## config.mk

```make
export PLATFORM = asap7
export DESIGN_NAME = mxv_lane_sequencer_flat
export DESIGN_NICKNAME = d
export VERILOG_FILES = /design/src/rtl/mxv_pkg.sv /design/src/rtl/mxv_lane_sequencer_if.sv /design/src/rtl/mxv_byte_fifo.sv /design/src/rtl/mxv_lane_sequencer.sv /design/src/flat_wrapper.sv
export SDC_FILE = /design/constraint.sdc
export NUM_CORES = 1
export LEC_CHECK = 0
export BUFFER_PORTS_ARGS = -buffer_cell BUFx2_ASAP7_75t_R
export CORE_MARGIN = 0.75
export CORE_UTILIZATION = 40
export CORNER = BC
export CTS_CLUSTER_DIAMETER = 20
export CTS_CLUSTER_SIZE = 14
export DETAILED_ROUTE_END_ITERATION = 8
export SETUP_SLACK_MARGIN = 10.0
export SYNTH_ARGS = -nofsm -noshare
export SYNTH_HDL_FRONTEND = slang
export SYNTH_SLANG_ARGS = --single-unit
```

## constraint.sdc

```tcl
# times in ps, capacitances in fF
create_clock -name clk -period 220 [get_ports clk]
set_clock_uncertainty 10 [all_clocks]
set_input_delay 22 -clock clk [delete_from_list [all_inputs] [get_ports clk]]
set_output_delay 22 -clock clk [all_outputs]
set_load 1 [all_outputs]
```

## src/rtl/mxv_pkg.sv

```systemverilog
// Shared types for the MxV lane sequencer: byte type, lane selector and sequencer FSM states.
package mxv_pkg;

    typedef logic [7:0] uint8_t;

    localparam int MXV_LANES = 4;

    typedef logic [1:0] lane_sel_t;

    typedef enum logic {SEQ_IDLE, SEQ_ROW} seq_state_t;

    // Lane advance wraps 3 -> 0 through the 2-bit width.
    function automatic lane_sel_t lane_next(input lane_sel_t l);
        return l + 2'd1;
    endfunction

endpackage

```

## src/rtl/mxv_lane_sequencer_if.sv

```systemverilog
// Stream-in / lane-out bundle of the MxV lane sequencer.
interface mxv_lane_sequencer_if #(
    parameter int FIFO_DEPTH = 4
);
    import mxv_pkg::*;

    localparam int CNT_W = $clog2(FIFO_DEPTH) + 1;

    logic             in_valid;
    uint8_t           in_data;
    logic             in_ready;
    logic             out_ready;
    logic             out_valid;
    lane_sel_t        Selector;
    uint8_t           Data_input;
    logic             row_done;
    logic [CNT_W-1:0] fifo_count;

    modport slave (
        input  in_valid, in_data, out_ready,
        output in_ready, out_valid, Selector, Data_input, row_done, fifo_count
    );

    modport master (
        output in_valid, in_data, out_ready,
        input  in_ready, out_valid, Selector, Data_input, row_done, fifo_count
    );

endinterface

```

## src/rtl/mxv_byte_fifo.sv

```systemverilog
// Show-ahead byte FIFO: head entry is visible whenever the FIFO is non-empty.
module mxv_byte_fifo
    import mxv_pkg::*;
#(
    parameter  int DEPTH = 4,
    localparam int AW    = $clog2(DEPTH),
    localparam int CW    = AW + 1
) (
    input  logic          clk,
    input  logic          rst_n,
    input  logic          clear_i,
    input  logic          push_i,
    input  uint8_t        data_i,
    input  logic          pop_i,
    output uint8_t        head_o,
    output logic [CW-1:0] count_o,
    output logic          full_o,
    output logic          empty_o
);

    uint8_t        mem_q [DEPTH];
    logic [AW-1:0] wr_ptr_q, rd_ptr_q;
    logic [CW-1:0] count_q;
    logic          push_ok, pop_ok;

    assign full_o  = (count_q == CW'(DEPTH));
    assign empty_o = (count_q == '0);
    assign head_o  = mem_q[rd_ptr_q];
    assign count_o = count_q;

    // Guarded locally too, so the count can never over/underflow.
    assign push_ok = push_i && !full_o;
    assign pop_ok  = pop_i  && !empty_o;

    always_ff @(posedge clk or negedge rst_n) begin
        if (!rst_n) begin
            wr_ptr_q <= '0;
            rd_ptr_q <= '0;
            count_q  <= '0;
        end else if (clear_i) begin
            wr_ptr_q <= '0;
            rd_ptr_q <= '0;
            count_q  <= '0;
        end else begin
            if (push_ok) wr_ptr_q <= wr_ptr_q + 1'b1;
            if (pop_ok)  rd_ptr_q <= rd_ptr_q + 1'b1;
            case ({push_ok, pop_ok})
                2'b10:   count_q <= count_q + 1'b1;
                2'b01:   count_q <= count_q - 1'b1;
                default: count_q <= count_q;
            endcase
        end
    end

    // Storage needs no reset: it is only observed through a non-empty head.
    always_ff @(posedge clk) begin
        if (push_ok && !clear_i) mem_q[wr_ptr_q] <= data_i;
    end

endmodule

```

## src/rtl/mxv_lane_sequencer.sv

```systemverilog
// Buffers an upstream byte stream and issues it element by element onto lanes 0..3,
// flagging the completion of each 4-element row.
module mxv_lane_sequencer
    import mxv_pkg::*;
#(
    parameter int FIFO_DEPTH = 4
) (
    input  logic                  clk,
    input  logic                  rst_n,
    input  logic                  row_abort,
    mxv_lane_sequencer_if.slave   bus
);

    localparam int CNT_W = $clog2(FIFO_DEPTH) + 1;
    localparam lane_sel_t LAST_LANE = lane_sel_t'(MXV_LANES - 1);

    uint8_t           head;
    logic [CNT_W-1:0] count;
    logic             full, empty;
    logic             push, pop;

    seq_state_t state_q, state_d;
    lane_sel_t  lane_q,  lane_d;
    logic       row_done_q, row_done_d;

    // in_ready is held low while reset is asserted.
    assign bus.in_ready   = rst_n && !full;
    assign bus.out_valid  = !empty;
    assign bus.Data_input = bus.out_valid ? head : '0;
    assign bus.Selector   = lane_q;
    assign bus.row_done   = row_done_q;
    assign bus.fifo_count = count;

    assign push = bus.in_valid && bus.in_ready;
    assign pop  = bus.out_valid && bus.out_ready;

    mxv_byte_fifo #(.DEPTH(FIFO_DEPTH)) u_fifo (
        .clk     (clk),
        .rst_n   (rst_n),
        .clear_i (row_abort),
        .push_i  (push),
        .data_i  (bus.in_data),
        .pop_i   (pop),
        .head_o  (head),
        .count_o (count),
        .full_o  (full),
        .empty_o (empty)
    );

    always_ff @(posedge clk or negedge rst_n) begin
        if (!rst_n) begin
            state_q    <= SEQ_IDLE;
            lane_q     <= '0;
            row_done_q <= 1'b0;
        end else begin
            state_q    <= state_d;
            lane_q     <= lane_d;
            row_done_q <= row_done_d;
        end
    end

    // An empty FIFO mid-row simply leaves the lane parked in SEQ_ROW.
    always_comb begin
        state_d    = state_q;
        lane_d     = lane_q;
        row_done_d = 1'b0;
        if (row_abort) begin
            state_d = SEQ_IDLE;
            lane_d  = '0;
        end else if (pop) begin
            lane_d     = lane_next(lane_q);
            row_done_d = (lane_q == LAST_LANE);
            case (state_q)
                SEQ_IDLE: if (lane_q == '0)       state_d = SEQ_ROW;
                SEQ_ROW:  if (lane_q == LAST_LANE) state_d = SEQ_IDLE;
                default:  state_d = SEQ_IDLE;
            endcase
        end
    end

endmodule
```

## src/flat_wrapper.sv

```systemverilog
// flat-port wrapper written by rule: the top's interface ports become plain ports
module mxv_lane_sequencer_flat import mxv_pkg::*;
#(
    parameter int FIFO_DEPTH = 4
)
  (clk, rst_n, row_abort, bus_in_valid, bus_in_data, bus_out_ready, bus_in_ready, bus_out_valid, bus_Selector, bus_Data_input, bus_row_done, bus_fifo_count);
  mxv_lane_sequencer_if #(.FIFO_DEPTH(FIFO_DEPTH)) bus_i ();
  input  logic clk;
  input  logic rst_n;
  input  logic row_abort;
  input wire logic [$bits(bus_i.in_valid)-1:0] bus_in_valid;
  input wire logic [$bits(bus_i.in_data)-1:0] bus_in_data;
  input wire logic [$bits(bus_i.out_ready)-1:0] bus_out_ready;
  output wire logic [$bits(bus_i.in_ready)-1:0] bus_in_ready;
  output wire logic [$bits(bus_i.out_valid)-1:0] bus_out_valid;
  output wire logic [$bits(bus_i.Selector)-1:0] bus_Selector;
  output wire logic [$bits(bus_i.Data_input)-1:0] bus_Data_input;
  output wire logic [$bits(bus_i.row_done)-1:0] bus_row_done;
  output wire logic [$bits(bus_i.fifo_count)-1:0] bus_fifo_count;
  assign bus_i.in_valid = bus_in_valid;
  assign bus_i.in_data = bus_in_data;
  assign bus_i.out_ready = bus_out_ready;
  assign bus_in_ready = bus_i.in_ready;
  assign bus_out_valid = bus_i.out_valid;
  assign bus_Selector = bus_i.Selector;
  assign bus_Data_input = bus_i.Data_input;
  assign bus_row_done = bus_i.row_done;
  assign bus_fifo_count = bus_i.fifo_count;
  mxv_lane_sequencer #(.FIFO_DEPTH(FIFO_DEPTH)) u_core (.clk(clk), .rst_n(rst_n), .row_abort(row_abort), .bus(bus_i));
endmodule
```

### After elaboration in Yosys (flattened, before gate mapping)

Memory sizes are Yosys's and may differ from the RTL's.
Index checks and enable logic that the tools add are counted.
Widths: inputs -> output; s select.

* register bits: 10
* bits in latches: 0
* memory bits (writable): 32
* bits in read-only memories: 0
* bits of input ports: 13
* word-level logic and storage cells: 42
* memories kept: 1

Memories
* u_core.u_fifo.mem_q: words 4, width 8, read ports 1, clocked after Yosys merged registers in 0, wr ports 1, RTL line mxv_byte_fifo.sv:21 `uint8_t mem_q [DEPTH];`

* add/sub/neg operators: 5
* $mul: 0
* divide/modulo/power cells: 0
* magnitude comparators: 0
* equality and inequality tests: 4
* shift-type cells: 0
* multiplexer cells: 13
* bitwise gates (word level): 0
* reductions and logical operators: 14

Operators by type and width (count)
* $mux 2: 6
* $mux 8: 1
* $add 2x1->2 const B: 3
* $logic_and 1x1->1: 6
* $pmux 3 s2: 1
* $reduce_bool 2->1: 3
* $eq 2x2->1 const B: 2
* $mux 1: 4
* $add 3x1->3 const B: 1
* $eq 3x3->1 const B: 1
* $logic_not 1->1: 3
* $logic_not 3->1: 1
* $mux 3: 1
* $reduce_bool 3->1: 1
* $sub 3x1->3 const B: 1
* $eq 2x1->1 const B: 1

### Depth between registers and ports, before layout

Gate-level depths: netlist of the first run.

* depth after elaboration: 8
* mapped depth: 7
* mapped depth without buffers: 4

### By module

Synthesis of the first run repeated with hierarchy kept, for this count alone.

* cells, all modules: 268
* area total of the unflattened synthesis: 32.295 sq um

By module, submodules not included
* mxv_byte_fifo: times used 1, cells an instance 238, area each 28.985 sq um
* mxv_lane_sequencer: times used 1, cells an instance 30, area each 3.310 sq um

### Worst setup path after synthesis of the first run

OpenSTA, ideal clock, no wires.

* path type: reg-to-reg
* start point: reg u_core.u_fifo.count_q[1] (netlist: u_core.u_fifo.count_o[1])
* end point: mem u_core.u_fifo.mem_q[2][1] (netlist name)
* data arrival time: 149.0 ps
* data required time: 195.0 ps
* path slack: 46.0 ps
* stages on the path, launching flop included: 7
* clock period less this slack: 174.0 ps
* cell sequence: DFFASRHQNx1 BUFx6f NAND2x2 OA211x2 BUFx3 AND4x1 AO21x2

* cells in the longest elaborated chain, start to end: 8

Ends and longest elaborated chain
* from (decl): RTL line mxv_byte_fifo.sv:23 `logic [CW-1:0] count_q;`
* from (signal assigned): RTL line mxv_byte_fifo.sv:48 `2'b10: count_q <= count_q + 1'b1;`
* from (signal assigned): RTL line mxv_byte_fifo.sv:49 `2'b01: count_q <= count_q - 1'b1;`
* from (signal assigned): RTL line mxv_byte_fifo.sv:50 `default: count_q <= count_q;`
* $eq 3x3->1 *: RTL line mxv_byte_fifo.sv:26 `assign full_o = (count_q == CW'(DEPTH));`
* $logic_not 1->1 *: RTL line mxv_byte_fifo.sv:32, mxv_lane_sequencer.sv:27
* $logic_and 1x1->1: RTL line mxv_lane_sequencer.sv:27 `assign bus.in_ready = rst_n && !full;`
* $logic_and 1x1->1: RTL line mxv_lane_sequencer.sv:34 `assign push = bus.in_valid && bus.in_ready;`
* $logic_and 1x1->1 *: RTL line mxv_byte_fifo.sv:32 `assign push_ok = push_i && !full_o;`
* $logic_and 1x1->1 *: RTL line mxv_byte_fifo.sv:57 `if (push_ok && !clear_i) mem_q[wr_ptr_q] <= data_i;`
* $mux 1 *: RTL line mxv_byte_fifo.sv:57
* $mux 1 (not written as such) *: RTL line mxv_byte_fifo.sv:57
* to (decl): RTL line mxv_byte_fifo.sv:21

Every way passes the cells marked *; elsewhere a longest branch is shown, timed or not.

### Worst setup path in the final report of the first run

* start point: reg u_core.u_fifo.rd_ptr_q[1]
* end point: out bus_Data_input[4]

* cells in the longest elaborated chain, start to end: 2

Ends and longest elaborated chain
* from (decl): RTL line mxv_byte_fifo.sv:22 `logic [AW-1:0] wr_ptr_q, rd_ptr_q;`
* from (signal assigned): RTL line mxv_byte_fifo.sv:46 `if (pop_ok) rd_ptr_q <= rd_ptr_q + 1'b1;`
* $mem_v2 4x8
* $mux 8: RTL line mxv_lane_sequencer.sv:29 `assign bus.Data_input = bus.out_valid ? head : '0;`
* to (decl): RTL line flat_wrapper.sv:17 `output wire logic [$bits(bus_i.Data_input)-1:0] bus_Data_input;`

Every way passes these cells.

==> flow_metrics.env, run 1 <==
export IMPL_outcome="completed"
export IMPL_vias=2348
export IMPL_cp_slowest_cell="DFFASRHQNx1"
export IMPL_place_hpwl_microns=416
export IMPL_synth_yosys_seq_area_share=0.408
export IMPL_grt_setup_unrepaired="yes"
export IMPL_cts_tree="done"
export IMPL_io_buffers=28
export IMPL_p_leak_nw=23.7
export IMPL_vias_per_cell=6.31
export IMPL_grt_ovfl_total=0
export IMPL_drv_slew=0
export IMPL_syn_to_final_growth_pct=18.3
export IMPL_cap_violations=0
export IMPL_die_area_sq_um=110
export IMPL_tightest_slew_ps=55.3
export IMPL_cts_sinks=42
export IMPL_ir_drop_v=0.00413
export IMPL_hold_class="input port to register"
export IMPL_utilization=0.494
export IMPL_grt_max_degree=35
export IMPL_ys_seq_elements=42
export IMPL_row_count=32
export IMPL_ant_nets=0
export IMPL_antenna_cells=0
export IMPL_drive_above_1_share=0.419
export IMPL_cts_buffers=5
export IMPL_path_clk_slew_ps=30
export IMPL_drt_pass1_iterations=2
export IMPL_slew_headroom=0.827
export IMPL_critPathLaunchType="register"
export IMPL_worst_slack_ps=4.64
export IMPL_grt_pass1_vias=2147
export IMPL_required_ps=188
export IMPL_io_pins=29
export IMPL_cts_path_max_buffers=2
export IMPL_die_h_microns=10.5
export IMPL_synth_area_sq_um=32.2
export IMPL_clockRootBuffer="BUFx2"
export IMPL_fmax_mhz=4640
export IMPL_h_tree_depth=2
export IMPL_crit_path_max_fanout=34
export IMPL_post_route_period_util=0.979
export IMPL_grt_usage=0.0720
export IMPL_grt_pass1_wl_microns=999
export IMPL_ys_warn_count=1
export IMPL_place_gp_congestion=0.541
export IMPL_power_density_nw_per_um2=19300
export IMPL_syn_inst=254
export IMPL_critPathKind="register to output pin"
export IMPL_hold_viol=0
export IMPL_wl_per_cell_microns=1.69
export IMPL_fillers=457
export IMPL_crit_chain="BUFx10 > NAND2x1 > OA211x2 > OA21x2 > BUFx2"
export IMPL_avgSynthCellArea_sq_um=0.127
export IMPL_finalSetupViolCount=0
export IMPL_post_place_ws_ps=25.4
export IMPL_period_needed_ps=215
export IMPL_drcViolationCount=0
export IMPL_clkLatencyLatePin_ps=41
export IMPL_wl_microns=627
export IMPL_slowest_delay_ps=47
export IMPL_die_x_microns=10.5
export IMPL_core_area_sq_um=77.0
export IMPL_rrSetupSlack_ps=30
export IMPL_fin_nets=320
export IMPL_crit_path_end_kind="output pin"
export IMPL_arrival_ps=183
export IMPL_ys_types=29
export IMPL_initial_utilization=0.418
export IMPL_drt_iter0_drc=82
cells in the mapped netlist, drive strengths merged:
cell | count | area share
NOR2 | 3 | 0.0082
NOR3 | 1 | 0.0050
DFFASRHQN | 10 | 0.12
OA21 | 10 | 0.032
AOI21 | 3 | 0.011
AND2 | 8 | 0.024
TIEHI | 1 | 0.0014
DFFHQN | 32 | 0.29
INV | 43 | 0.060
AO211 | 1 | 0.0073
XNOR2 | 4 | 0.020
BUF | 18 | 0.054
NAND3 | 1 | 0.0050
AND4 | 16 | 0.051
NAND2 | 21 | 0.059
OR3 | 4 | 0.011
AO21 | 33 | 0.097
OAI21 | 3 | 0.011
OA211 | 21 | 0.076
OR4 | 4 | 0.014
AND3 | 17 | 0.046
layout make-up:
type | count | area (sq um) | area share
clock inverters | 1 | 0.0729 | 0.00192
well taps | 64 | 1.87 | 0.0490
inverters | 43 | 1.95 | 0.0513
clock buffers | 7 | 0.919 | 0.0241
multi-input cells | 150 | 15.3 | 0.402
flip-flops and latches | 42 | 13.1 | 0.345
tie cells | 10 | 0.437 | 0.0115
repair buffers | 55 | 4.37 | 0.115
report_power, final:
part / switching (mW) / leakage, nW / internal, mW
clock network: 0.102 / 0.810 / 0.105
registers: 0.0262 / 6.14 / 0.327
logic: 0.0760 / 16.7 / 0.0990
total: 0.204 / 23.7 / 0.530
sequential cells by signal (all words and copies together), names as in the netlist:
name                    flops
u_core.bus.row_done         1
u_core.u_fifo.mem_q        32
u_core.bus.Selector         2
u_core.u_fifo.wr_ptr_q      2
u_core.u_fifo.rd_ptr_q      2
u_core.u_fifo.count_o       3
repair_timing:
action / CTS / global route
resized for setup: 2 / 0
endpoints found under the setup margin: 9 / 8
endpoints found under the hold margin: 44 / 0
setup buffers: 3 / 0
hold buffers: 14 / 0
cells in the final DEF, fill, tap and decap left out, drive strengths merged:
| cell | synthesis | layout |
|---|---|---|
| AND2 | 8 | 8 |
| BUF | 18 | 62 |
| TIEHI | 1 | 10 |
| NAND3 | 1 | 1 |
| OA211 | 21 | 21 |
| NAND2 | 21 | 21 |
| OA21 | 10 | 10 |
| AO211 | 1 | 1 |
| AND3 | 17 | 17 |
| OR4 | 4 | 4 |
| INV | 43 | 44 |
| XNOR2 | 4 | 4 |
| OAI21 | 3 | 3 |
| DFFHQN | 32 | 32 |
| NOR3 | 1 | 1 |
| NOR2 | 3 | 3 |
| AND4 | 16 | 16 |
| OR3 | 4 | 4 |
| AO21 | 33 | 33 |
| AOI21 | 3 | 3 |
| DFFASRHQN | 10 | 10 |
final timing paths:
| path | start | endpoint | cells past startpoint |
|---|---|---|---|
| setup / recovery | u_core.u_fifo.rd_ptr_q[1]$_DFFE_PN0P_ | bus_Data_input[4] | 5 |
| hold / removal | bus_in_data[4] | u_core.u_fifo.mem_q[1][4]$_DFFE_PP_ | 4 |
| setup reg to reg | u_core.u_fifo.count_o[0]$_DFFE_PN0P_ | u_core.u_fifo.mem_q[0][0]$_DFFE_PP_ | 5 |
| hold reg to reg | u_core.u_fifo.mem_q[0][1]$_DFFE_PP_ | u_core.u_fifo.mem_q[0][1]$_DFFE_PP_ | 1 |
| max in group asynchronous | rst_n | u_core.u_fifo.rd_ptr_q[0]$_DFFE_PN0P_ | 6 |
| min in group asynchronous | rst_n | u_core.u_fifo.count_o[2]$_DFFE_PN0P_ | 5 |
critical path, delay by kind of cell (launching register included):
family	cells	cell delay (ps)
flops	1	47
simple gates	1	9
compound gates	2	43
buf+inv	2	39
stage by stage:
stage | cells | TNS (ps) | hold WS, ps | power (mW) | area (sq um)
after floorplan | 263 | 0 | -4.90 | 0.503 | 32.6
after global placement | 347 | 0 | 14.8 | 0.530 | 35.7
after detailed placement | 347 | 0 | 15.0 | 0.531 | 35.7
after CTS | 372 | 0 | 5.41 | 0.737 | 38.1
after global routing | 372 | -12.3 | 4.43 | 0.757 | 38.1
final | 372 | 0 | 6.35 | 0.734 | 38.1
routing by layer:
layer / vias to the layer above / share of wire / wire, microns / GRT usage
M1: 951 / - / - / -
M2: 1261 / 0.41 / 260 / 0.164
M3: 111 / 0.48 / 301 / 0.142
M4: 25 / 0.072 / 45 / 0.0195
M5: 0 / 0.032 / 20 / 0.0257
M6: 0 / 0 / 0 / 0
M7: - / 0 / 0 / 0
kinds of logic after synthesis:
group,synth area share
and+or+nand+nor,0.222
AOI/OAI and AO/OA,0.234
buffers and inverters,0.115
DFF,0.408
xor gates and xnor gates,0.0199
other,0.00136
Note: power is estimated with default switching activity, not from simulation.
==> run 2, diff against run 1 <==
--- a/config.mk
+++ b/config.mk
@@ -6,12 +6,14 @@
 export NUM_CORES = 1
 export LEC_CHECK = 0
 export BUFFER_PORTS_ARGS = -buffer_cell BUFx2_ASAP7_75t_R
+export CORE_ASPECT_RATIO = 1.5
 export CORE_MARGIN = 0.75
 export CORE_UTILIZATION = 40
 export CORNER = BC
 export CTS_CLUSTER_DIAMETER = 20
 export CTS_CLUSTER_SIZE = 14
 export DETAILED_ROUTE_END_ITERATION = 8
+export GPL_TIMING_DRIVEN = 0
 export SETUP_SLACK_MARGIN = 10.0
 export SYNTH_ARGS = -nofsm -noshare
 export SYNTH_HDL_FRONTEND = slang
==> run 2 against run 1 <==
Clock-buffer cell count is 2 lower. Critical endpoint is now bus_Data_input[2]. Largest cell class unchanged. Largest power group unchanged. Via count is 1.3% higher. Utilization is 0.66 points higher. Non-clock buffer count is 6 higher. Worst setup slack worse by 0.86 ps. Critical path depth stayed put.
==> flow_metrics.env, run 2 (synthesis results as in run 1) <==
export IMPL_wl_per_cell_microns=1.76
export IMPL_ant_nets=0
export IMPL_startpoint="u_core.u_fifo.rd_ptr_q[1]$_DFFE_PN0P_"
export IMPL_cp_slowest_cell="DFFASRHQNx1"
export IMPL_place_hpwl_microns=485
export IMPL_grt_max_degree=13
export IMPL_drcViolationCount=0
export IMPL_die_x_microns=8.82
export IMPL_power_internal_mw=0.490
export IMPL_crit_chain="BUFx6f > BUFx4f > OA211x2 > OA21x2 > BUFx3"
export IMPL_ir_drop_v=0.00392
export IMPL_combPwrFrac=0.263
export IMPL_dpl_cell_area_sq_um=36.9
export IMPL_utilization=0.501
export IMPL_post_route_period_util=0.983
export IMPL_drive_above_1_share=0.425
export IMPL_layout_commonest_cell="INVx1"
export IMPL_grt_pass1_wl_microns=1090
export IMPL_critPathKind="register to output pin"
export IMPL_cp_depth=5
export IMPL_clkLatencyLatePin_ps=42
export IMPL_grt_setup_unrepaired="yes"
export IMPL_cts_sinks=42
export IMPL_worst_slack_ps=3.78
export IMPL_drv_slew=0
export IMPL_worst_r2r_endpoint="u_core.u_fifo.mem_q[2][2]$_DFFE_PP_"
export IMPL_clockRootBuffer="BUFx4"
export IMPL_required_ps=188
export IMPL_vias_per_cell=6.05
export IMPL_rrSetupSlack_ps=36
export IMPL_drt_pass1_iterations=3
export IMPL_largest_reg_flops=32
export IMPL_cts_tree="done"
export IMPL_reg2reg_depth=6
export IMPL_hold_class="input port to register"
export IMPL_crit_end="bus_Data_input[2]"
export IMPL_die_h_microns=12.5
export IMPL_initial_utilization=0.409
export IMPL_seqPwrFrac=0.510
export IMPL_grt_ovfl_total=0
export IMPL_top_register="u_core.u_fifo.mem_q"
export IMPL_critPathTopFamily="buffers and inverters"
export IMPL_syn_to_final_growth_pct=22.6
export IMPL_critPathBufInv=3
export IMPL_p_total_mw=0.691
export IMPL_die_area_sq_um=110
export IMPL_hold_viol=0
export IMPL_row_count=40
export IMPL_fin_nets=326
export IMPL_switching_share=0.291
export IMPL_critPathLaunchType="register"
export IMPL_cap_violations=0
export IMPL_grt_usage=0.0815
export IMPL_setup_tns_ps=0
export IMPL_grt_pass1_vias=2218
export IMPL_fmax_mhz=4630
export IMPL_timing_rr_start="u_core.u_fifo.count_o[1]$_DFFE_PN0P_"
export IMPL_path_clk_slew_ps=18
export IMPL_cts_path_max_buffers=2
export IMPL_h_tree_depth=2
export IMPL_crit_path_max_fanout=10
export IMPL_final_cell_mix="INVx1 (41), BUFx2 (40), DFFHQNx1 (32)"
export IMPL_post_place_ws_ps=26.7
export IMPL_p_switching_mw=0.201
export IMPL_wl_microns=690
export IMPL_arrival_ps=184
export IMPL_power_frac_clock=0.227
export IMPL_slowest_delay_ps=44
export IMPL_drt_iter0_drc=49
export IMPL_core_area_sq_um=78.7
export IMPL_final_area_sq_um=39.4
export IMPL_vias=2378
export IMPL_finalSetupViolCount=0
export IMPL_cts_buffers=5
export IMPL_io_buffers=27
export IMPL_slew_headroom=0.832
export IMPL_power_density_nw_per_um2=17500
export IMPL_place_gp_congestion=0.544
export IMPL_p_leak_nw=25.9
export IMPL_antenna_cells=0
export IMPL_period_needed_ps=216
export IMPL_io_pins=29
export IMPL_tightest_slew_ps=53.7
export IMPL_outcome="completed"
export IMPL_crit_path_end_kind="output pin"
[run 2: cell count changes in the layout (fill, tap and decap cells not counted)]
cell / delta
BUFx6f: +7
BUFx12f: +2
BUFx4: +6
INVx1: +1
BUFx24: -1
INVx2: -1
BUFx2: -7
BUFx10: -1
BUFx3: -3
BUFx4f: +1
INVx3: +1
[run 2: worst reg2reg max path, delay by kind of cell (launching register included)]
family / cells / stage delay, ps
buffers and inverters: 2 / 43
and+or+nand+nor: 2 / 38
AOI/OAI and AO/OA: 2 / 42
DFF: 1 / 44
[run 2: how the worst min path moves through the flow]
stage / from / end / slack, ps / cells after the start
floorplan: rst_n / u_core.bus.Selector[0]$_DFFE_PN0P_ / -5 / 0
global placement: rst_n / u_core.u_fifo.wr_ptr_q[1]$_DFFE_PN0P_ / 16 / 1
detailed placement: rst_n / u_core.u_fifo.wr_ptr_q[1]$_DFFE_PN0P_ / 16 / 1
CTS: row_abort / u_core.u_fifo.count_o[1]$_DFFE_PN0P_ / 2 / 4
global route: row_abort / u_core.u_fifo.count_o[1]$_DFFE_PN0P_ / 1 / 4
finish: row_abort / u_core.u_fifo.count_o[1]$_DFFE_PN0P_ / 2 / 4
[run 2: what timing repair did]
| action | 4_1_cts | 5_1_grt |
|---|---|---|
| resized for setup | 22 | 0 |
| gates cloned | 1 | 1 |
| endpoints found under the setup margin | 8 | 8 |
| hold buffers | 13 | 0 |
| pin swaps | 6 | 4 |
| hold endpoints to repair | 50 | 0 |
| setup buffers | 1 | 0 |
[run 2: metrics by stage]
step / std cells / hold WS, ps
after floorplan: 263 / -4.90
after global placement: 370 / 16.4
after detailed placement: 370 / 16.4
after CTS: 392 / 1.51
after global routing: 393 / 1.37
final: 393 / 2.10
[run 2: area by class of cell]
class,instances,area [sq um]
clock buffer,5,0.510
multi-input combinational,150,15.3
fill,457,39.3
tie,10,0.437
inverter,43,1.94
sequential,42,13.1
buffer,18,2.25
timing repair buffer,43,3.40
clock inverter,2,0.146
tap,80,2.33
[run 2: routing by layer]
layer / track usage / up-vias / routed length (microns)
M4: 0.0230 / 14 / 44
M7: 0 / - / 0
M1: - / 962 / -
M3: 0.183 / 113 / 364
M5: 0.0243 / 0 / 17
M2: 0.163 / 1289 / 264
M6: 0 / 0 / 0
[run 2: power groups by stage]
stage	Combinational [mW]	Sequential [mW]	Clock [mW]
2_1_floorplan	0.142	0.360	0
3_3_place_gp	0.172	0.362	0
3_5_place_dp	0.172	0.363	0
4_1_cts	0.182	0.353	0.159
5_1_grt	0.190	0.355	0.168
6_report	0.182	0.353	0.157
==> run 3, diff against run 2 <==
==> constraint.sdc (replaced) <==
# times in ps, capacitances in fF
create_clock -name clk -period 280 [get_ports clk]
set_clock_uncertainty 10 [all_clocks]
set_input_delay 28 -clock clk [delete_from_list [all_inputs] [get_ports clk]]
set_output_delay 28 -clock clk [all_outputs]
set_load 1 [all_outputs]
==> run 3 against run 2 <==
Non-clock buffer count fell by 8. Worst hold slack got worse by 2.0 ps. Combinational power is 24% lower. First-iteration DRC count fell by 29%. Die area stayed put. Sequential share of layout area grew 1.2 points. Global-route usage fell by 0.22 points. Critical path depth grew 1. Utilization is 1.7 points lower. Sequential power down 22%. Via count down 1.7%. Flip-flop and latch count unchanged. Critical path type unchanged. Largest cell class unchanged.
==> flow_metrics.env, run 3 (synthesis results as in run 1) <==
export IMPL_place_gp_congestion=0.544
export IMPL_fillers=461
export IMPL_layout_commonest_cell="BUFx2"
export IMPL_clkLatencyLatePin_ps=43
export IMPL_grt_usage=0.0794
export IMPL_worst_r2r_endpoint="u_core.u_fifo.mem_q[2][3]$_DFFE_PP_"
export IMPL_wl_m2_microns=262
export IMPL_cts_buffers=5
export IMPL_die_area_sq_um=110
export IMPL_critPathLaunchType="register"
export IMPL_grt_max_degree=13
export IMPL_cts_path_max_buffers=2
export IMPL_io_buffers=27
export IMPL_grt_pass1_vias=2164
export IMPL_placed_cells=370
export IMPL_cts_sinks=42
export IMPL_top_register="u_core.u_fifo.mem_q"
export IMPL_tightest_slew_ps=53.6
export IMPL_largest_reg_flops=32
export IMPL_arrival_ps=210
export IMPL_h_tree_depth=2
export IMPL_place_hpwl_microns=485
export IMPL_drv_slew=0
export IMPL_period_needed_ps=248
export IMPL_crit_path_end_kind="output pin"
export IMPL_cts_setup_buffers=0
export IMPL_die_h_microns=12.5
export IMPL_layout_cells_non_filler=385
export IMPL_syn_to_final_growth_pct=18.5
export IMPL_cts_resized=0
export IMPL_clockRootBuffer="BUFx4"
export IMPL_wl_per_cell_microns=1.74
export IMPL_required_ps=242
export IMPL_drcViolationCount=0
export IMPL_highest_layer="M5"
export IMPL_finalSetupViolCount=0
export IMPL_vias=2338
export IMPL_wl_m3_microns=350
export IMPL_row_count=40
export IMPL_slew_headroom=0.832
export IMPL_grt_pass1_wl_microns=1060
export IMPL_cap_violations=0
export IMPL_power_density_nw_per_um2=14100
export IMPL_vias_per_cell=6.07
export IMPL_initial_utilization=0.409
export IMPL_ant_nets=0
export IMPL_post_route_period_util=0.884
export IMPL_outcome="completed"
export IMPL_die_x_microns=8.82
export IMPL_critPathKind="register to output pin"
export IMPL_io_pins=29
export IMPL_p_leak_nw=23.3
export IMPL_reg2reg_depth=6
export IMPL_crit_path_max_fanout=10
export IMPL_grt_ovfl_total=0
export IMPL_drt_iter0_drc=35
export IMPL_drive_above_1_share=0.410
export IMPL_ir_drop_v=0.00305
export IMPL_grt_setup_unrepaired="no"
export IMPL_dr_wl_m4_microns=44
export IMPL_timing_rr_start="u_core.u_fifo.count_o[1]$_DFFE_PN0P_"
export IMPL_fmax_mhz=4040
export IMPL_drt_pass1_iterations=4
export IMPL_antenna_cells=0
export IMPL_setup_tns_ps=0
export IMPL_final_cell_mix="BUFx2 (45), INVx1 (41), DFFHQNx1 (32)"
export IMPL_cts_tree="done"
export IMPL_hold_class="input port to asynchronous set/reset pin"
export IMPL_hold_viol=0
export IMPL_core_area_sq_um=78.7
export IMPL_wl_microns=669
export IMPL_rrSetupSlack_ps=95
export IMPL_fin_nets=318
export IMPL_path_clk_slew_ps=19
## run 3: cell types whose count changed in the layout (fill, tap and decap cells not counted), sizes merged
cell  before  now
BUF       66   58
## run 3: power breakdown
group / total (mW) / leakage [nW] / switching (mW) / internal, mW
combinational: 0.138 / 16.7 / 0.0607 / 0.0771
clock: 0.123 / 0.478 / 0.0764 / 0.0469
sequential: 0.277 / 6.14 / 0.0199 / 0.257
total: 0.538 / 23.3 / 0.157 / 0.381
## run 3: critical path, stage by stage, from the launching register on
cell and delay [ps]:
DFFASRHQNx1 40, BUFx2 22, BUFx2 34, NAND2x1 9, OA211x2 27, OA21x2 17, BUFx2 13
## run 3: final cells by class
| class | count | area, sq um | area share |
|---|---|---|---|
| repair buffers | 35 | 2.55 | 0.0670 |
| flip-flops and latches | 42 | 13.1 | 0.344 |
| tie cells | 10 | 0.437 | 0.0115 |
| inverters | 43 | 1.94 | 0.0509 |
| clock inverters | 2 | 0.146 | 0.00383 |
| well taps | 80 | 2.33 | 0.0612 |
| multi-input cells | 150 | 15.3 | 0.402 |
| clock buffers | 5 | 0.510 | 0.0134 |
| plain buffers | 18 | 1.75 | 0.0459 |
## run 3: what timing repair did
action,in CTS,in global routing
hold endpoints to repair,20,2
endpoints found under the setup margin,0,0
hold buffers,6,2
## run 3: worst max path at each step
stage	start	endpoint	cells after the start
after detailed placement	u_core.u_fifo.rd_ptr_q[1]$_DFFE_PN0P_	bus_Data_input[2]	6
after CTS	u_core.u_fifo.rd_ptr_q[1]$_DFFE_PN0P_	bus_Data_input[2]	6
after global routing	u_core.u_fifo.rd_ptr_q[1]$_DFFE_PN0P_	bus_Data_input[4]	6
final	u_core.u_fifo.rd_ptr_q[1]$_DFFE_PN0P_	bus_Data_input[3]	6
after floorplan	u_core.u_fifo.rd_ptr_q[1]$_DFFE_PN0P_	bus_Data_input[2]	5
after global placement	u_core.u_fifo.rd_ptr_q[1]$_DFFE_PN0P_	bus_Data_input[2]	6
## run 3: layer usage
layer | up-vias | GRT usage
M7 | - | 0
M6 | 0 | 0
M5 | 0 | 0.0220
M4 | 13 | 0.0234
M3 | 97 | 0.176
M2 | 1282 | 0.163
M1 | 946 | -
## run 3: metrics by stage
| stage | setup WS (ps) | hold slack [ps] | power, mW | instance area [sq um] | util |
|---|---|---|---|---|---|
| after floorplan | 105 | 1.10 | 0.395 | 32.6 | - |
| after global placement | 79.6 | 22.4 | 0.419 | 36.9 | 0.468 |
| after detailed placement | 80.7 | 22.4 | 0.420 | 36.9 | 0.468 |
| after CTS | 32.2 | 0.415 | 0.540 | 38.0 | 0.482 |
| after global routing | 26.5 | 0.141 | 0.555 | 38.1 | 0.484 |
| final | 32.5 | 0.124 | 0.538 | 38.1 | 0.484 |
